===== src/rtl/oversample_vote.sv =====
// ----------------------------------------------------------------------------
// oversample_vote
//   Reduces RATIO oversampled bits per channel to one decided bit. Each window
//   takes RATIO qualified samples. The decision is either a majority vote
//   (count of ones >= thresh) or the sample taken at the centre of the window.
//
// Ports
//   clk         clock; all state updates on the rising edge
//   rst         asynchronous reset, active low
//   en          sample qualifier; only en=1 cycles consume a sample
//   data_in     raw samples; bit c belongs to channel c
//   thresh      majority threshold, sampled at the final-sample edge
//   mode        0 = majority vote, 1 = centre-sample pick (sampled at final edge)
//   resync      synchronous window restart; has priority over en
//   data_out    registered decided bits; held between strobes
//   data_valid  one-cycle strobe marking a new data_out
// ----------------------------------------------------------------------------
module oversample_vote #(
  parameter int CHANNELS = 1,
  parameter int RATIO    = 20,
  parameter int ACC_W    = $clog2(RATIO + 1)
) (
  input  logic                clk,
  input  logic                rst,
  input  logic                en,
  input  logic [CHANNELS-1:0] data_in,
  input  logic [ACC_W-1:0]    thresh,
  input  logic                mode,
  input  logic                resync,
  output logic [CHANNELS-1:0] data_out,
  output logic                data_valid
);

  localparam int               CNT_W  = (RATIO > 2) ? $clog2(RATIO) : 1;
  localparam logic [CNT_W-1:0] CNT_LAST   = CNT_W'(RATIO - 1);
  localparam logic [CNT_W-1:0] CNT_CENTRE = CNT_W'(RATIO / 2);
  localparam logic [CNT_W-1:0] CNT_ONE    = CNT_W'(1);
  localparam logic [CNT_W-1:0] CNT_ZERO   = CNT_W'(0);
  localparam logic [ACC_W-1:0] ACC_ZERO   = ACC_W'(0);

  logic [CNT_W-1:0]    cnt_q, cnt_d;
  logic [ACC_W-1:0]    acc_q [CHANNELS];
  logic [ACC_W-1:0]    acc_d [CHANNELS];
  logic [CHANNELS-1:0] centre_q, centre_d;
  logic [CHANNELS-1:0] data_out_q, data_out_d;
  logic                data_valid_q, data_valid_d;

  logic                last_s;
  logic                at_centre_s;
  logic [ACC_W-1:0]    sum_s [CHANNELS];
  logic [CHANNELS-1:0] vote_s;
  logic [CHANNELS-1:0] centre_pick_s;

  assign last_s      = (cnt_q == CNT_LAST);
  assign at_centre_s = (cnt_q == CNT_CENTRE);

  // Per-channel window sums including the current sample, and both decisions.
  // The sum never exceeds RATIO, so ACC_W bits cannot overflow. When the centre
  // slot is also the final slot (RATIO=2) the live sample is the centre sample.
  always_comb begin
    for (int c = 0; c < CHANNELS; c++) begin
      sum_s[c]         = acc_q[c] + {{(ACC_W-1){1'b0}}, data_in[c]};
      vote_s[c]        = (sum_s[c] >= thresh);
      centre_pick_s[c] = at_centre_s ? data_in[c] : centre_q[c];
    end
  end

  // Next-state: resync beats en; the final sample closes the window.
  always_comb begin
    cnt_d        = cnt_q;
    centre_d     = centre_q;
    data_out_d   = data_out_q;
    data_valid_d = 1'b0;
    for (int c = 0; c < CHANNELS; c++) begin
      acc_d[c] = acc_q[c];
    end

    if (resync) begin
      cnt_d    = CNT_ZERO;
      centre_d = {CHANNELS{1'b0}};
      for (int c = 0; c < CHANNELS; c++) begin
        acc_d[c] = ACC_ZERO;
      end
    end else if (en) begin
      if (last_s) begin
        cnt_d        = CNT_ZERO;
        centre_d     = {CHANNELS{1'b0}};
        data_valid_d = 1'b1;
        data_out_d   = mode ? centre_pick_s : vote_s;
        for (int c = 0; c < CHANNELS; c++) begin
          acc_d[c] = ACC_ZERO;
        end
      end else begin
        cnt_d = cnt_q + CNT_ONE;
        for (int c = 0; c < CHANNELS; c++) begin
          acc_d[c] = sum_s[c];
        end
        if (at_centre_s) begin
          centre_d = data_in;
        end else begin
          centre_d = centre_q;
        end
      end
    end else begin
      cnt_d = cnt_q;
    end
  end

  // State registers with asynchronous active-low reset.
  always_ff @(posedge clk or negedge rst) begin
    if (!rst) begin
      cnt_q        <= CNT_ZERO;
      centre_q     <= {CHANNELS{1'b0}};
      data_out_q   <= {CHANNELS{1'b0}};
      data_valid_q <= 1'b0;
      for (int c = 0; c < CHANNELS; c++) begin
        acc_q[c] <= ACC_ZERO;
      end
    end else begin
      cnt_q        <= cnt_d;
      centre_q     <= centre_d;
      data_out_q   <= data_out_d;
      data_valid_q <= data_valid_d;
      for (int c = 0; c < CHANNELS; c++) begin
        acc_q[c] <= acc_d[c];
      end
    end
  end

  assign data_out   = data_out_q;
  assign data_valid = data_valid_q;

endmodule


===== config.mk =====
export PLATFORM = ihp-sg13g2
export DESIGN_NAME = oversample_vote
export DESIGN_NICKNAME = d
export VERILOG_FILES = /design/src/rtl/oversample_vote.sv
export SDC_FILE = /design/constraint.sdc
export NUM_CORES = 1
export LEC_CHECK = 0
export BUFFER_PORTS_ARGS = -buffer_cell sg13g2_buf_2
export CELL_PAD_IN_SITES_DETAIL_PLACEMENT = 1
export CELL_PAD_IN_SITES_GLOBAL_PLACEMENT = 1
export CORE_AREA = 17 17 80 83
export DETAILED_ROUTE_END_ITERATION = 10
export DIE_AREA = 0 0 97 100
export MAX_ROUTING_LAYER = Metal4
export PLACE_DENSITY = 0.76
export SYNTH_ARGS = -nofsm -noshare
export SYNTH_HDL_FRONTEND = slang
export SYNTH_SLANG_ARGS = --single-unit

===== constraint.sdc =====
create_clock -name clk -period 1.16 [get_ports clk]
set_input_delay 0.232 -clock clk [delete_from_list [all_inputs] [get_ports clk]]
set_output_delay 0.232 -clock clk [all_outputs]
set_load 0.05 [all_outputs]

===== ihp-sg13g2_excerpts/config.mk =====
# Some lines of ihp-sg13g2/config.mk
# The design's config.mk overrides what is set with ?=.
export DONT_USE_CELLS += \
sg13g2_lgcp_1 \
sg13g2_sighold \
sg13g2_slgcp_1 \
sg13g2_dfrbp_2
export MIN_ROUTING_LAYER    ?= Metal2
export MAX_ROUTING_LAYER    ?= Metal5

===== ihp-sg13g2_excerpts/tech.lef =====
# Some lines of ihp-sg13g2/lef/sg13g2_tech.lef
LAYER Metal1
  TYPE ROUTING ;
  DIRECTION HORIZONTAL ;
  PITCH 0.42 ;
  WIDTH 0.16 ;
END Metal1
LAYER Metal2
  TYPE ROUTING ;
  DIRECTION VERTICAL ;
  PITCH 0.48 ;
  WIDTH 0.20 ;
END Metal2
LAYER Metal3
  TYPE ROUTING ;
  DIRECTION HORIZONTAL ;
  PITCH 0.42 ;
  WIDTH 0.20 ;
END Metal3
LAYER Metal4
  TYPE ROUTING ;
  DIRECTION VERTICAL ;
  PITCH 0.48 ;
  WIDTH 0.20 ;
END Metal4
LAYER Metal5
  TYPE ROUTING ;
  DIRECTION HORIZONTAL ;
  PITCH 0.42 ;
  WIDTH 0.20 ;
END Metal5
# Some lines of ihp-sg13g2/lef/sg13g2_stdcell.lef
SITE CoreSite
  CLASS CORE ;
  SIZE 0.48 BY 3.78 ;
END CoreSite

===== ihp-sg13g2_excerpts/setRC.tcl =====
# Some lines of ihp-sg13g2/setRC.tcl
# kohm/um and pF/um, for estimates until the routed wires are extracted.
set_layer_rc -layer Metal2 -resistance 2.53519E-03 -capacitance 1.69121E-04
set_layer_rc -layer Metal3 -resistance 1.54329E-03 -capacitance 1.82832E-04
set_layer_rc -layer Metal4 -resistance 6.31424E-04 -capacitance 1.66454E-04
set_layer_rc -layer Metal5 -resistance 6.84051E-04 -capacitance 8.57431E-05
set_wire_rc -signal -resistance 2.07259E-03 -capacitance 1.73072E-04
set_wire_rc -clock -resistance 2.48603E-03 -capacitance 1.44812E-04

===== ihp-sg13g2_excerpts/cells.lib =====
/* Parts of the Liberty data used for synthesis and timing (excerpt, values as in the source). It
   holds, for a selection of cell families, the type with the most total area after synthesis of run
   1. It also covers part of the worst setup path after layout of run 1. Delay tables are given for
   some arcs of that path. Everything else is left out. */
/* ihp-sg13g2/lib/sg13g2_stdcell_typ_1p20V_25C.lib */
library (sg13g2_stdcell_typ_1p20V_25C) {
  delay_model : table_lookup;
  capacitive_load_unit (1,pf);
  leakage_power_unit : "1pW";
  time_unit : "1ns";
  voltage_unit : "1V";
  nom_temperature : 25;
  nom_voltage : 1.2;
  operating_conditions (sg13g2_stdcell_typ_1p20V_25C) {
    process : 1;
    temperature : 25;
    voltage : 1.2;
  }
  lu_table_template (TIMING_DELAY_7x7ds1) {
    variable_1 : input_net_transition;
    variable_2 : total_output_net_capacitance;
  }
  cell (sg13g2_a21oi_1) {
    area : 9.072;
    cell_leakage_power : 114.477;
    pin (Y) {
      direction : "output";
      function : "!((A1*A2)+B1)";
    }
    pin (A1) {
      direction : "input";
      capacitance : 0.00301392;
      rise_capacitance : 0.00298592;
      fall_capacitance : 0.00304192;
    }
    pin (A2) {
      direction : "input";
      capacitance : 0.00304949;
      rise_capacitance : 0.00309582;
      fall_capacitance : 0.00300316;
    }
    pin (B1) {
      direction : "input";
      capacitance : 0.00287829;
      rise_capacitance : 0.0029488;
      fall_capacitance : 0.00280779;
    }
  }
  cell (sg13g2_and4_2) {
    area : 16.3296;
    pin (X) {
      direction : "output";
      function : "(A*B*C*D)";
      timing () {
        related_pin : "C";
        timing_sense : positive_unate;
        timing_type : combinational;
        cell_rise (TIMING_DELAY_7x7ds1) {
          index_1 ("0.0186, 0.0966, 0.174, 0.3294, 0.6408, 1.263, 2.5074");
          index_2 ("0.001, 0.0468, 0.078, 0.1296, 0.216, 0.36, 0.6");
          values ( \
            "0.164102, 0.26281, 0.310518, 0.384186, 0.50492, 0.704782, 1.03735", \
            "0.193103, 0.292539, 0.340481, 0.414482, 0.535171, 0.735165, 1.06751", \
            "0.216531, 0.317117, 0.364783, 0.438867, 0.559717, 0.759816, 1.09211", \
            "0.254728, 0.358528, 0.406767, 0.480894, 0.602009, 0.801888, 1.13449", \
            "0.314731, 0.423901, 0.473836, 0.548206, 0.669364, 0.869569, 1.20195", \
            "0.400302, 0.522698, 0.574139, 0.648452, 0.769316, 0.97, 1.30226", \
            "0.518775, 0.662981, 0.719697, 0.79917, 0.922077, 1.12172, 1.45368" \
          );
        }
      }
    }
    pin (A) {
      direction : "input";
      capacitance : 0.00237367;
      rise_capacitance : 0.00236495;
      fall_capacitance : 0.0023824;
    }
    pin (B) {
      direction : "input";
      capacitance : 0.00249258;
      rise_capacitance : 0.00253172;
      fall_capacitance : 0.00245345;
    }
    pin (C) {
      direction : "input";
      capacitance : 0.00249039;
      rise_capacitance : 0.00253879;
      fall_capacitance : 0.00244199;
    }
    pin (D) {
      direction : "input";
      capacitance : 0.0024971;
      rise_capacitance : 0.00255491;
      fall_capacitance : 0.00243929;
    }
  }
  cell (sg13g2_dfrbpq_1) {
    area : 48.9888;
    cell_leakage_power : 510.516;
    pin (Q) {
      direction : "output";
      function : "IQ";
    }
    pin (CLK) {
      direction : "input";
      capacitance : 0.00276968;
      rise_capacitance : 0.00296935;
      fall_capacitance : 0.00253673;
    }
    pin (D) {
      direction : "input";
      capacitance : 0.00141962;
      rise_capacitance : 0.00140953;
      fall_capacitance : 0.00142972;
    }
    pin (RESET_B) {
      direction : "input";
      capacitance : 0.00508666;
      rise_capacitance : 0.00509659;
      fall_capacitance : 0.00507838;
    }
    ff (IQ,IQN) {
      clear : "RESET_B'";
      clocked_on : "CLK";
      next_state : "D";
    }
  }
  cell (sg13g2_nand3b_1) {
    area : 12.7008;
    pin (Y) {
      direction : "output";
      function : "!(!A_N*B*C)";
      timing () {
        related_pin : "C";
        timing_sense : negative_unate;
        timing_type : combinational;
        cell_fall (TIMING_DELAY_7x7ds1) {
          index_1 ("0.0186, 0.0966, 0.174, 0.3294, 0.6408, 1.263, 2.5074");
          index_2 ("0.001, 0.0234, 0.039, 0.0648, 0.108, 0.18, 0.3");
          values ( \
            "0.0602347, 0.196311, 0.289526, 0.443685, 0.701302, 1.13078, 1.84671", \
            "0.0852217, 0.226951, 0.320666, 0.475036, 0.733121, 1.16292, 1.87931", \
            "0.10193, 0.253028, 0.347963, 0.502714, 0.761096, 1.19073, 1.90678", \
            "0.125252, 0.297875, 0.3982, 0.556315, 0.81563, 1.24579, 1.96327", \
            "0.156048, 0.372453, 0.48493, 0.655241, 0.923731, 1.35708, 2.07363", \
            "0.194118, 0.488339, 0.623842, 0.820704, 1.115, 1.57035, 2.29791", \
            "0.252543, 0.653643, 0.835225, 1.07949, 1.42691, 1.93549, 2.71271" \
          );
        }
      }
    }
    pin (A_N) {
      direction : "input";
      capacitance : 0.00222256;
      rise_capacitance : 0.00225252;
      fall_capacitance : 0.00219259;
    }
    pin (B) {
      direction : "input";
      capacitance : 0.00297309;
      rise_capacitance : 0.00307879;
      fall_capacitance : 0.00286738;
    }
    pin (C) {
      direction : "input";
      capacitance : 0.00298984;
      rise_capacitance : 0.00311115;
      fall_capacitance : 0.00286853;
    }
  }
  cell (sg13g2_nor2_1) {
    area : 7.2576;
    cell_leakage_power : 82.9235;
    pin (Y) {
      direction : "output";
      function : "!(A+B)";
      timing () {
        related_pin : "B";
        timing_sense : negative_unate;
        timing_type : combinational;
        cell_rise (TIMING_DELAY_7x7ds1) {
          index_1 ("0.0186, 0.0966, 0.174, 0.3294, 0.6408, 1.263, 2.5074");
          index_2 ("0.001, 0.0234, 0.039, 0.0648, 0.108, 0.18, 0.3");
          values ( \
            "0.0354437, 0.167884, 0.257977, 0.406183, 0.654438, 1.06774, 1.75696", \
            "0.0583183, 0.203188, 0.293381, 0.442158, 0.690831, 1.10461, 1.79402", \
            "0.0706742, 0.236449, 0.327929, 0.476635, 0.725244, 1.14, 1.82824", \
            "0.0875366, 0.294866, 0.395804, 0.54924, 0.798443, 1.21217, 1.90141", \
            "0.110238, 0.382659, 0.507416, 0.682432, 0.944948, 1.36212, 2.05097", \
            "0.139966, 0.503209, 0.664244, 0.885028, 1.19355, 1.64636, 2.34522", \
            "0.178398, 0.659607, 0.878351, 1.16965, 1.5666, 2.11326, 2.89652" \
          );
        }
      }
    }
    pin (A) {
      direction : "input";
      capacitance : 0.00304068;
      rise_capacitance : 0.00301218;
      fall_capacitance : 0.00306918;
    }
    pin (B) {
      direction : "input";
      capacitance : 0.00291906;
      rise_capacitance : 0.00299277;
      fall_capacitance : 0.00284534;
    }
  }
  cell (sg13g2_o21ai_1) {
    area : 9.072;
    cell_leakage_power : 126.64;
    pin (Y) {
      direction : "output";
      function : "!((A1+A2)*B1)";
    }
    pin (A1) {
      direction : "input";
      capacitance : 0.00337155;
      rise_capacitance : 0.00346418;
      fall_capacitance : 0.00327892;
    }
    pin (A2) {
      direction : "input";
      capacitance : 0.0033406;
      rise_capacitance : 0.00352754;
      fall_capacitance : 0.00315366;
    }
    pin (B1) {
      direction : "input";
      capacitance : 0.00320963;
      rise_capacitance : 0.00329962;
      fall_capacitance : 0.00311964;
    }
  }
}

# ---- Word level (Yosys, flattened, before mapping)
# Cells that the tools add are included.
dict set report word_totals {
  word_cells 27
  output_inout_bits 2
  reg_bits 13
  in_bits 11
}
dict set report op_classes {
  n_bitwise 1
  reduce_logical 2
  n_lt_le_gt_ge 1
  n_addsub 2
  muxes 14
  eq_ne 2
}
# cell n
set ops {}
lappend ops {{2-to-1 mux 5 bit} 6}
lappend ops {{2-to-1 mux 1 bit} 8}
lappend ops {{adder 5 x 1 -> 5 bit} 1}
lappend ops {{adder 5 x 1 -> 5 bit, second input constant} 1}
lappend ops {{== test 5 x 4 -> 1 bit, second input constant} 1}
lappend ops {{== test 5 bit, second input constant} 1}
lappend ops {{>= comparator 5 bit} 1}
lappend ops {{AND reduction 3 bit} 1}
lappend ops {{nonzero test 2 bit} 1}
lappend ops {{NOT 1 bit} 1}

# ---- Logic depth before layout (Yosys ltp)
# Gate-level depths: netlist of run 1.
dict set report depth {
  word_depth 5
  ltp_mapped 7
  ltp_nobuf 6
}

# ---- Worst setup path after synthesis of run 1
# Ideal clock, no wire load.
dict set report synth_timing {
  kind {register -> register}
  from {register cnt_q[2]}
  to {register data_out_q (netlist: data_out)}
  path_slack_ps 166
  path_stages_with_launch 7
  required_ps 1038
  period_less_slack_ps 994
  n_path_buf 0
  setup_time_ps 122
  arrival_ps 872
  path_cell_list {dfrbpq_1 -> nand2b_2 -> nor3_2 -> and2_2 -> nand2b_1 -> and2_1 -> o21ai_1}
}
dict set report synth_between {
  elab_chain_len 3
  elab_cells_between_ends 5
  cone_classes {eq/ne: 2; mux: 2; reduce/logical: 1}
}
# element line
set synth_lines {}
lappend synth_lines {{start: declaration} 41} ;# logic [CNT_W-1:0] cnt_q, cnt_d;
lappend synth_lines {{start signal: assignment} 120} ;# cnt_q <= cnt_d;
lappend synth_lines {{== test 5 x 4 -> 1 bit} 55} ;# assign at_centre_s = (cnt_q == CNT_CENTRE);
lappend synth_lines {{2-to-1 mux 1 bit} -}
lappend synth_lines {{2-to-1 mux 1 bit} 89} ;# data_out_d = mode ? centre_pick_s : vote_s;
lappend synth_lines {{end signal: assignment} 114} ;# data_out_q <= {CHANNELS{1'b0}};
lappend synth_lines {{end signal: assignment} 122} ;# data_out_q <= data_out_d;
lappend synth_lines {{end: declaration} 45} ;# logic [CHANNELS-1:0] data_out_q, data_out_d;
# Several ways; a longest one is shown, not always the timed one.
# A chain may end at the register's enable or synchronous reset.

# ---- Worst setup path after layout of run 1
dict set report layout_timing {
  from {register acc_q[1] in the netlist's numbering}
  to {register data_out_q (netlist: data_out)}
}
dict set report layout_between {
  elab_chain_len 3
}
# element line
set layout_lines {}
lappend layout_lines {{start: declaration} 42} ;# logic [ACC_W-1:0] acc_q [CHANNELS];
lappend layout_lines {{start signal: indexed assignment} 125} ;# acc_q[c] <= acc_d[c];
lappend layout_lines {{adder 5 x 1 -> 5 bit} 62} ;# sum_s[c] = acc_q[c] + {{(ACC_W-1){1'b0}}, data_in[c]};
lappend layout_lines {{>= comparator 5 bit} 63} ;# vote_s[c] = (sum_s[c] >= thresh);
lappend layout_lines {{2-to-1 mux 1 bit} 89}
# Every way passes these cells.

# ---- The excerpt's cells in the synthesized netlist of run 1
# cell n area_um2
set synth_cells_by_type {}
lappend synth_cells_by_type {dfrbpq_1 13 636.9}
lappend synth_cells_by_type {nor2_1 14 101.6}
lappend synth_cells_by_type {o21ai_1 11 99.8}
lappend synth_cells_by_type {a21oi_1 9 81.6}
lappend synth_cells_by_type {nand3b_1 4 50.8}
lappend synth_cells_by_type {and4_2 1 16.3}
lappend synth_cells_by_type {{other types (22)} 65 665.7}
lappend synth_cells_by_type {total 117 1652.7}

# ---- Cell delays on the worst setup path of the routed design of run 1
# Loads are pin plus wire capacitance. Wire resistance can move a delay away from a plain table lookup.
dict set report layout_path_start {
  kind {register -> register}
  launch_clk_at_ns 0.1655
}
# cell pins edge_in_out wire_delay_in_ns input_transition_ns load_pF arc_delay_ns
set layout_arcs {}
lappend layout_arcs {dfrbpq_1 {CLK to Q} {rise to rise} 0.0000 0.0708 0.0211 0.2401}
lappend layout_arcs {and4_2 {C to X} {rise to rise} 0.0002 0.0928 0.0133 0.2183}
lappend layout_arcs {nand2_2 {B to Y} {rise to fall} 0.0002 0.0600 0.0181 0.0858}
lappend layout_arcs {nor2_1 {B to Y} {fall to rise} 0.0002 0.0810 0.0101 0.1115}
lappend layout_arcs {nand3b_1 {A_N to Y} {rise to rise} 0.0001 0.1058 0.0047 0.1015}
lappend layout_arcs {nand3b_1 {C to Y} {rise to fall} 0.0000 0.0426 0.0045 0.0897}
lappend layout_arcs {o21ai_1 {A1 to Y} {fall to rise} 0.0000 0.0656 0.0030 0.0981}
dict set report layout_path_end {
  arrival_ns 1.1112
  required_ns 1.2055
  path_slack_ns 0.0942
}

==> flow_summary.json, run 1 <==
{
  "syn_nets": 128,
  "syn_area_mm2": 0.001653,
  "drv_fanout": 0,
  "synth-warning-count": 1,
  "postCtsSetupRepairBufs": 0,
  "place_ws_ps": 4.147,
  "cts-root-buf": "buf_2",
  "die_w_um": 97,
  "syn_to_final_growth_pct": 9.770,
  "core_mm2": 0.003774,
  "track_usage": 0.07030,
  "path_buf_inv": 0,
  "synth.avg_cell_area_um2": 14.13,
  "synth_ff_type": "dfrbpq_1",
  "taps": 0,
  "status": "finished, final reports clean",
  "gp_congestion": 0.5592,
  "hold_viol": 0,
  "drt_iter0_markers": 22,
  "tns_ps": 0,
  "fin_crit_ps": 1066,
  "finalPower_mw": 0.8479,
  "criticalPathCategory": "reg -> reg",
  "diodes": 0,
  "wire_per_inst_um": 22.31,
  "yosys.area.top_type_share": 0.3853,
  "slowest_stage": "dfrbpq_1",
  "cp_common_cell": "nand3b_1",
  "gr-total-overflow": 0,
  "dr_wl_metal4_um": 16,
  "cts_tree": "done",
  "crit_chain": "and4_2, nand2_2, nor2_1, nand3b_1, nand3b_1, o21ai_1",
  "max_cap_violations": 0,
  "cp-start-kind": "flop",
  "finalSetupViolations": 0,
  "highest_layer": "Metal4",
  "die_y_um": 100,
  "h-tree-depth": 1,
  "synth.largest_area_cell": "dfrbpq_1",
  "rsz0062_at_grt": "false",
  "synthTopCellsByCount": "nor2_1, dfrbpq_1, nand2_1, o21ai_1, a21oi_1",
  "floorplan.initialDensity": 0.4380,
  "slowest_delay_ps": 240,
  "cp.arrival_ps": 1110,
  "ir_drop_uv": 2456,
  "dp_hpwl_mm": 2.562,
  "drtAntennaViolNets": 0,
  "cp_max_fo": 5,
  "fill_cells": 284,
  "ys_ff_latch": 13,
  "viasPerCell": 6.193,
  "tightest_slew_ps": 189.9,
  "p_per_area_mw_per_mm2": 467.3,
  "fin_ws_ps": 94.24,
  "crit_required_ps": 1210,
  "nets": 152,
  "max_freq_mhz": 938.3,
  "drtPass1Iterations": 4,
  "port_buffers": 12,
  "ios": 13,
  "cp_top_family": "simple AND/OR/NAND/NOR gates",
  "drv_slew": 0,
  "grt_antenna_before_repair": 0,
  "hold_path.class": "in -> reg",
  "max_slew_margin": 0.9242,
  "syn_inst": 117,
  "cts.path.max_buffers": 2,
  "yosysSeqAreaShare": 0.3853,
  "yosysUniqueCellTypes": 28,
  "clk_latency_ps": 170,
  "cts_buffers": 3,
  "wl_metal3_mm": 1.324,
  "yosys-top-cells-area": "dfrbpq_1, nor2_1, o21ai_1",
  "drive_gt1_frac": 0.1714,
  "clk_pin_slew_ps": 70,
  "dieArea_mm2": 0.009700,
  "grt_max_degree": 9,
  "finalWirelength_mm": 3.123,
  "crit_path_end_kind": "flop",
  "fin_skew_ps": 1.691,
  "wl_metal2_mm": 1.782,
  "grt_pass1_wl_mm": 5.385,
  "post-route-period-util": 0.9188,
  "holdWs_ps": 229.7,
  "row_count": 16,
  "vias": 867,
  "drc": 0,
  "clock-sinks": 13,
  "yosysMostFrequentCell": "nor2_1",
  "grt_pass1_vias": 948,
  "p_leak_nw": 114.0
}
-- sequential cells by signal (all words and copies together), names as in the netlist --
register    count
centre_q        1
data_valid      1
cnt_q           5
acc_q           5
data_out        1
-- worst paths after layout --
path,cells past startpoint,to,slack (ps),start
worst min register to register,2,centre_q$_DFFE_PN0P_,330,centre_q$_DFFE_PN0P_
worst max register to register,6,data_out$_DFFE_PN0P_,90,acc_q[1]$_DFFE_PN0P_
max in group asynchronous,2,cnt_q[1]$_DFFE_PN0P_,610,rst
worst min-delay path,2,cnt_q[4]$_DFFE_PN0P_,230,resync
worst max-delay path,6,data_out$_DFFE_PN0P_,90,acc_q[1]$_DFFE_PN0P_
min in group asynchronous,1,cnt_q[4]$_DFFE_PN0P_,320,rst
-- metal layers --
| metal | GRT usage | vias up |
|---|---|---|
| Metal1 | - | 461 |
| Metal2 | 0.1348 | 401 |
| Metal3 | 0.07444 | 5 |
| Metal4 | 0 | 0 |
| Metal5 | - | - |
-- power by group --
| group | internal [mW] | switching, mW | total, mW |
|---|---|---|---|
| logic | 0.0369 | 0.0476 | 0.0846 |
| registers | 0.613 | 0.00874 | 0.621 |
| clock network | 0.0546 | 0.0873 | 0.142 |
| total | 0.704 | 0.144 | 0.848 |
-- layout by cell type (no fill, tap or decap), types with 4 or more instances in the layout --
cell      netlist  routed
a21oi_1         9       9
a22oi_1         5       5
buf_1           1      11
buf_2           2      16
dfrbpq_1       13      13
inv_1           5       6
nand2_1        11      11
nand2b_1        5       5
nand3_1         8       8
nand3b_1        4       4
nor2_1         14      13
o21ai_1        11      11
-- stage by stage --
step                        util  cell area (µm²)  std cells
after floorplan                -             1653        117
after global placement    0.4707             1776        136
after detailed placement  0.4707             1776        136
after CTS                 0.4793             1809        140
after global routing      0.4808             1814        140
final                     0.4808             1814        140
-- layout make-up --
cell class | count | area, µm² | area share
Multi-Input combinational cell | 94 | 919.9 | 0.5070
Sequential cell | 13 | 636.9 | 0.3510
Timing Repair Buffer | 24 | 197.8 | 0.1090
Clock buffer | 3 | 27.22 | 0.01500
Inverter | 5 | 27.22 | 0.01500
Clock inverter | 1 | 5.443 | 0.003000
-- repair_timing --
| item | CTS | global route |
|---|---|---|
| hold endpoints to repair | 0 | 0 |
| gates resized for setup | 0 | 2 |
| hold buffers | 0 | 0 |
| endpoints found under the setup margin | 0 | 3 |
-- cells by family (layout without fill, tap and decap cells) --
kind of cell	count (synthesis)	count (layout)	share of synthesized area
multiplexers	1	1	0.01098
buffers and inverters	10	33	0.06038
AND/OR/NAND/NOR	61	61	0.3425
XOR/XNOR	4	4	0.03513
AO/OA/AOI/OAI	28	28	0.1657
flip-flops	13	13	0.3853
No activity file was read; power rests on OpenSTA's default activity.
==> run 2: changes to the inputs <==
CELL_PAD_IN_SITES_DETAIL_PLACEMENT = 2   (was 1)
CELL_PAD_IN_SITES_GLOBAL_PLACEMENT = 2   (was 1)
CORE_AREA = default   (was 17 17 80 83)
CORE_MARGIN = 17   (was default)
CORE_UTILIZATION = 36   (was default)
DIE_AREA = default   (was 0 0 97 100)
PLACE_DENSITY = 0.79   (was 0.76)
SLEW_MARGIN = 5   (was default)
==> flow_summary.json, run 2 (synthesis gave the netlist of run 1 again) <==
{
  "port_buffers": 12,
  "h-tree-depth": 1,
  "reg2reg_depth": 7,
  "max_slew_margin": 0.9155,
  "cts.path.max_buffers": 2,
  "die_w_um": 101.8,
  "wl_metal3_mm": 1.609,
  "cp_top_family": "compound AO/OA/AOI/OAI gates",
  "row_count": 17,
  "fin_skew_ps": 3.446,
  "finalWirelength_mm": 3.740,
  "drv_fanout": 0,
  "drive_gt1_frac": 0.1972,
  "gr-total-overflow": 0,
  "fin_crit_ps": 1057,
  "viasPerCell": 6.197,
  "r2r-start": "acc_q[1]$_DFFE_PN0P_",
  "ios": 13,
  "p_leak_nw": 155.4,
  "cp_max_fo": 5,
  "wire_per_inst_um": 26.34,
  "p_per_area_mw_per_mm2": 467.7,
  "tns_ps": 0,
  "tightest_slew_ps": 212.0,
  "mostFrequentLayoutCells": "buf_2, nor2_1, dfrbpq_1",
  "criticalPathCategory": "reg -> reg",
  "grt_pass1_vias": 994,
  "grt_pass1_wl_mm": 5.896,
  "crit_required_ps": 1230,
  "clk_pin_slew_ps": 80,
  "cp.arrival_ps": 1130,
  "finalSetupViolations": 0,
  "hold_viol": 0,
  "die_y_um": 101.8,
  "drc": 0,
  "worstSetupStartpoint": "acc_q[1]$_DFFE_PN0P_",
  "max_freq_mhz": 945.6,
  "finalPower_mw": 0.8604,
  "drt_iter0_markers": 36,
  "track_usage": 0.06900,
  "gp_congestion": 0.5679,
  "slowest_stage": "dfrbpq_2",
  "taps": 0,
  "grt_antenna_before_repair": 0,
  "floorplan.initialDensity": 0.3828,
  "dr_wl_metal4_um": 47,
  "postCtsHoldBufs": 0,
  "core_mm2": 0.004318,
  "fill_cells": 315,
  "drv_slew": 0,
  "wl_metal2_mm": 2.083,
  "holdPathEnd": "cnt_q[1]$_DFFE_PN0P_",
  "status": "finished, final reports clean",
  "vias": 880,
  "syn_to_final_growth_pct": 11.31,
  "drtPass1Iterations": 4,
  "max_cap_violations": 0,
  "path_buf_inv": 1,
  "grt_max_degree": 9,
  "cp-start-kind": "flop",
  "top_regs": "acc_q: 5 flops, cnt_q: 5 flops",
  "drtAntennaViolNets": 0,
  "hold_path.class": "in -> reg",
  "holdWs_ps": 225.5,
  "crit_chain": "buf_2, nor2b_1, o21ai_1, a21oi_1, a22oi_1, a21oi_1, o21ai_1",
  "nets": 154,
  "diodes": 0,
  "clock-sinks": 13,
  "min_from": "resync",
  "clk_latency_ps": 180,
  "r2r_slack_ps": 100,
  "worstReg2RegEnd": "data_out$_DFFE_PN0P_",
  "cts_buffers": 3,
  "post-route-period-util": 0.9116,
  "ir_drop_uv": 2253,
  "cts_tree": "done",
  "crit_path_end_kind": "flop",
  "slowest_delay_ps": 230,
  "final_common_cell": "buf_2",
  "dieArea_mm2": 0.01036,
  "worstHoldPathCells": 2,
  "dp_hpwl_mm": 2.780,
  "cts-root-buf": "buf_2"
}
-- run 2: what timing repair did --
item                                    in CTS  in global routing
endpoints found under the setup margin       0                  3
gates resized for setup                      0                  2
setup buffers                                0                  3
hold endpoints to repair                     0                  0
-- run 2: worst max-delay path by stage --
stage	to	cells past startpoint
6_report	data_out$_DFFE_PN0P_	7
5_1_grt	data_out$_DFFE_PN0P_	7
4_1_cts	data_out$_DFFE_PN0P_	7
3_5_place_dp	data_out$_DFFE_PN0P_	7
3_3_place_gp	data_out$_DFFE_PN0P_	8
2_1_floorplan	data_out$_DFFE_PN0P_	6
-- run 2: layout make-up --
class                           instances  area [µm²]  area share
Inverter                                5       27.22     0.01479
Clock inverter                          1       5.443    0.002959
Timing Repair Buffer                   26       225.0      0.1223
Sequential cell                        13       638.7      0.3471
Multi-Input combinational cell         94       916.3      0.4980
Clock buffer                            3       27.22     0.01479
-- run 2: worst register-to-register path: stages, from the launching register on --
cell	delay [ps]
dfrbpq_2	230
buf_2	100
nor2b_1	140
o21ai_1	120
a21oi_1	100
a22oi_1	90
a21oi_1	100
o21ai_1	60
-- run 2: routing by layer --
metal | up-vias | track usage | part of all wire
Metal4 | 0 | 0 | 0.013
Metal5 | - | - | 0
Metal1 | 463 | - | -
Metal3 | 8 | 0.07845 | 0.43
Metal2 | 409 | 0.1250 | 0.56
-- run 2: per-stage QoR --
stage | utilization | setup WS, ps | cells | instance area (µm²)
after floorplan | - | 166.2 | 117 | 1653
after global placement | 0.4109 | 87.86 | 135 | 1774
after detailed placement | 0.4109 | 31.49 | 135 | 1774
after CTS | 0.4185 | 64.09 | 139 | 1807
after global routing | 0.4261 | -8.768 | 142 | 1840
final | 0.4261 | 102.5 | 142 | 1840
-- run 2: where the power goes --
| group | switching [mW] | total [mW] | internal [mW] |
|---|---|---|---|
| sequential | 0.00964 | 0.622 | 0.613 |
| clock | 0.0945 | 0.149 | 0.0547 |
| combinational | 0.0513 | 0.0888 | 0.0375 |
| total | 0.156 | 0.860 | 0.705 |
==> run 3: changes to the inputs <==
ABC_AREA = 1   (was default)
CORE_UTILIZATION = 35   (was 36)
CTS_BUF_LIST = sg13g2_buf_4 sg13g2_buf_8   (was default)
PLACE_DENSITY = 0.81   (was 0.79)
==> flow_summary.json, run 3 <==
{
  "cts-root-buf": "buf_4",
  "pwr-share-comb": 0.109,
  "cp.arrival_ps": 1130,
  "core_mm2": 0.003832,
  "slowest_delay_ps": 250,
  "drtPass1Iterations": 4,
  "p_leak_nw": 136.0,
  "cts.path.max_buffers": 2,
  "p_clk_frac": 0.208,
  "grt_max_degree": 9,
  "p_sw_mw": 0.1921,
  "drv_slew": 0,
  "row_count": 16,
  "viasPerCell": 5.450,
  "cts_tree": "done",
  "drt_iter0_markers": 31,
  "finalSetupViolations": 0,
  "cts_buffers": 3,
  "ys_ff_latch": 13,
  "vias": 714,
  "synthTopCellsByCount": "inv_1, nand2_1, nor2_1, dfrbpq_1, o21ai_1",
  "mostFrequentLayoutCells": "inv_1, nor2_1, nand2_1",
  "hold_viol": 0,
  "floorplan.initialDensity": 0.3712,
  "p_per_area_mw_per_mm2": 597.1,
  "yosysSeqAreaShare": 0.4477,
  "criticalPathCategory": "reg -> reg",
  "yosys.area.top_type_share": 0.4477,
  "ios": 13,
  "max_slew_margin": 0.9333,
  "syn_inst": 109,
  "crit_chain": "nand3_1, buf_4, xnor2_1, nor2_1, a21oi_1, nand2_1, nand2_2, nand2_2, a21oi_2",
  "synth.avg_cell_area_um2": 13.05,
  "cp_max_fo": 4,
  "status": "finished, final reports clean",
  "drtAntennaViolNets": 0,
  "syn_nets": 120,
  "synth.largest_area_cell": "dfrbpq_1",
  "grt_pass1_wl_mm": 5.054,
  "yosys-top-cells-area": "dfrbpq_1, nand2_1, nor2_1",
  "synth-warning-count": 1,
  "wl_metal2_mm": 1.695,
  "taps": 0,
  "synth_ff_type": "dfrbpq_1",
  "port_buffers": 12,
  "grt_use_metal2": 0.1310,
  "track_usage": 0.06916,
  "postCtsHoldBufs": 0,
  "finalWirelength_mm": 3.037,
  "gp_congestion": 0.5787,
  "placedInstanceArea_mm2": 0.001560,
  "grt_pass1_vias": 829,
  "fin_crit_ps": 1066,
  "final_common_cell": "inv_1",
  "slowest_stage": "dfrbpq_1",
  "die_w_um": 97.75,
  "dp_hpwl_mm": 2.451,
  "wl_metal3_mm": 1.317,
  "diodes": 0,
  "die_y_um": 97.75,
  "tightest_slew_ps": 167.4,
  "drv_fanout": 0,
  "nets": 143,
  "use_metal4": 0,
  "hold_path.class": "in -> reg",
  "design_area_mm2": 0.001638,
  "max_freq_mhz": 937.8,
  "clk_latency_ps": 180,
  "crit_required_ps": 1220,
  "yosysUniqueCellTypes": 17,
  "crit_path_end_kind": "flop",
  "clock-sinks": 13,
  "power_frac_seq": 0.683,
  "grt-busiest-layer": "Metal2",
  "h-tree-depth": 1,
  "drc": 0,
  "clk_pin_slew_ps": 50,
  "grt_antenna_before_repair": 0,
  "grtUsagemetal3": 0.07462,
  "drive_gt1_frac": 0.2443,
  "swShare": 0.1964,
  "cp-start-kind": "flop",
  "wire_per_inst_um": 23.18,
  "dieArea_mm2": 0.009555,
  "ir_drop_uv": 3298,
  "syn_area_mm2": 0.001422,
  "instances_no_fill": 131,
  "syn_to_final_growth_pct": 15.18,
  "max_cap_violations": 0,
  "dr_wl_metal4_um": 24,
  "p_int_mw": 0.7861,
  "gr-total-overflow": 0,
  "fin_skew_ps": 0.3464,
  "dpl.cell_count": 125,
  "top_regs": "acc_q: 5 flops, cnt_q: 5 flops",
  "post-route-period-util": 0.9192,
  "cp_common_cell": "nand2_2"
}
[run 3: cell types whose count changed after synthesis, sizes merged, moves of 5 or more]
cell / before / now
buf: 5 / 0
inv: 5 / 19
nand2: 13 / 25
nand2b: 6 / 1
nor2: 14 / 22
[run 3: path summary, 6_finish.rpt]
path                                      start  cells after the start              endpoint  slack, ps
min reg2reg                centre_q$_DFFE_PN0P_                      2  centre_q$_DFFE_PN0P_        320
max                        acc_q[0]$_DFFE_PN0P_                      9  data_out$_DFFE_PN0P_         90
max reg2reg                acc_q[0]$_DFFE_PN0P_                      9  data_out$_DFFE_PN0P_         90
min                                      resync                      2  data_valid$_DFF_PN0_        200
min in group asynchronous                   rst                      1  cnt_q[4]$_DFFE_PN0P_        330
max in group asynchronous                   rst                      2  data_out$_DFFE_PN0P_        600
[run 3: metal layers]
layer / part of all wire / vias up
Metal3: 0.43 / 4
Metal4: 0.0079 / 0
Metal1: - / 397
Metal2: 0.56 / 313
Metal5: 0 / -
[run 3: repair_timing]
item | CTS | global route
gates resized for setup | 0 | 1
setup buffers | 0 | 2
setup endpoints to repair | 0 | 1
[run 3: critical path: cells and delay by family (launching register included)]
kind	cells	cell delay (ps)
DFF	1	250
AOI/OAI and AO/OA	2	140
and+or+nand+nor	5	340
xor gates and xnor gates	1	110
buffers and inverters	1	110
[run 3: cell type report]
class	instances	area, µm²
Clock buffer	3	43.55
Inverter	19	105.2
Fill cell	285	2194
Sequential cell	13	636.9
Timing Repair Buffer	18	161.5
Multi-Input combinational cell	77	685.8
Clock inverter	1	5.443
[run 3: stage by stage]
step	util	setup TNS, ps	hold slack, ps	total power [mW]	setup slack (ps)
floorplan	-	0	279.5	0.7375	273.3
global placement	0.4072	0	293.5	0.7757	99.03
detailed placement	0.4072	0	299.8	0.7843	58.62
CTS	0.4200	0	194.9	0.9871	59.56
global route	0.4276	-9.478	195.4	1.027	-9.478
finish	0.4276	0	200.4	0.9784	93.73
[run 3: power by group through the flow]
stage	Sequential [mW]	Clock, mW	Combinational (mW)
final	0.668	0.204	0.107
after global routing	0.670	0.232	0.125
after CTS	0.667	0.211	0.109
after detailed placement	0.677	0	0.107
after global placement	0.674	0	0.102
after floorplan	0.675	0	0.0623
[run 3: kinds of logic (layout without fill, tap and decap cells)]
logic type | Yosys count | in the layout | share of synthesized area
xor gates and xnor gates | 2 | 2 | 0.02041
and+or+nand+nor | 59 | 59 | 0.3469
buffers and inverters | 19 | 41 | 0.07398
AOI/OAI and AO/OA | 16 | 16 | 0.1109
DFF | 13 | 13 | 0.4477
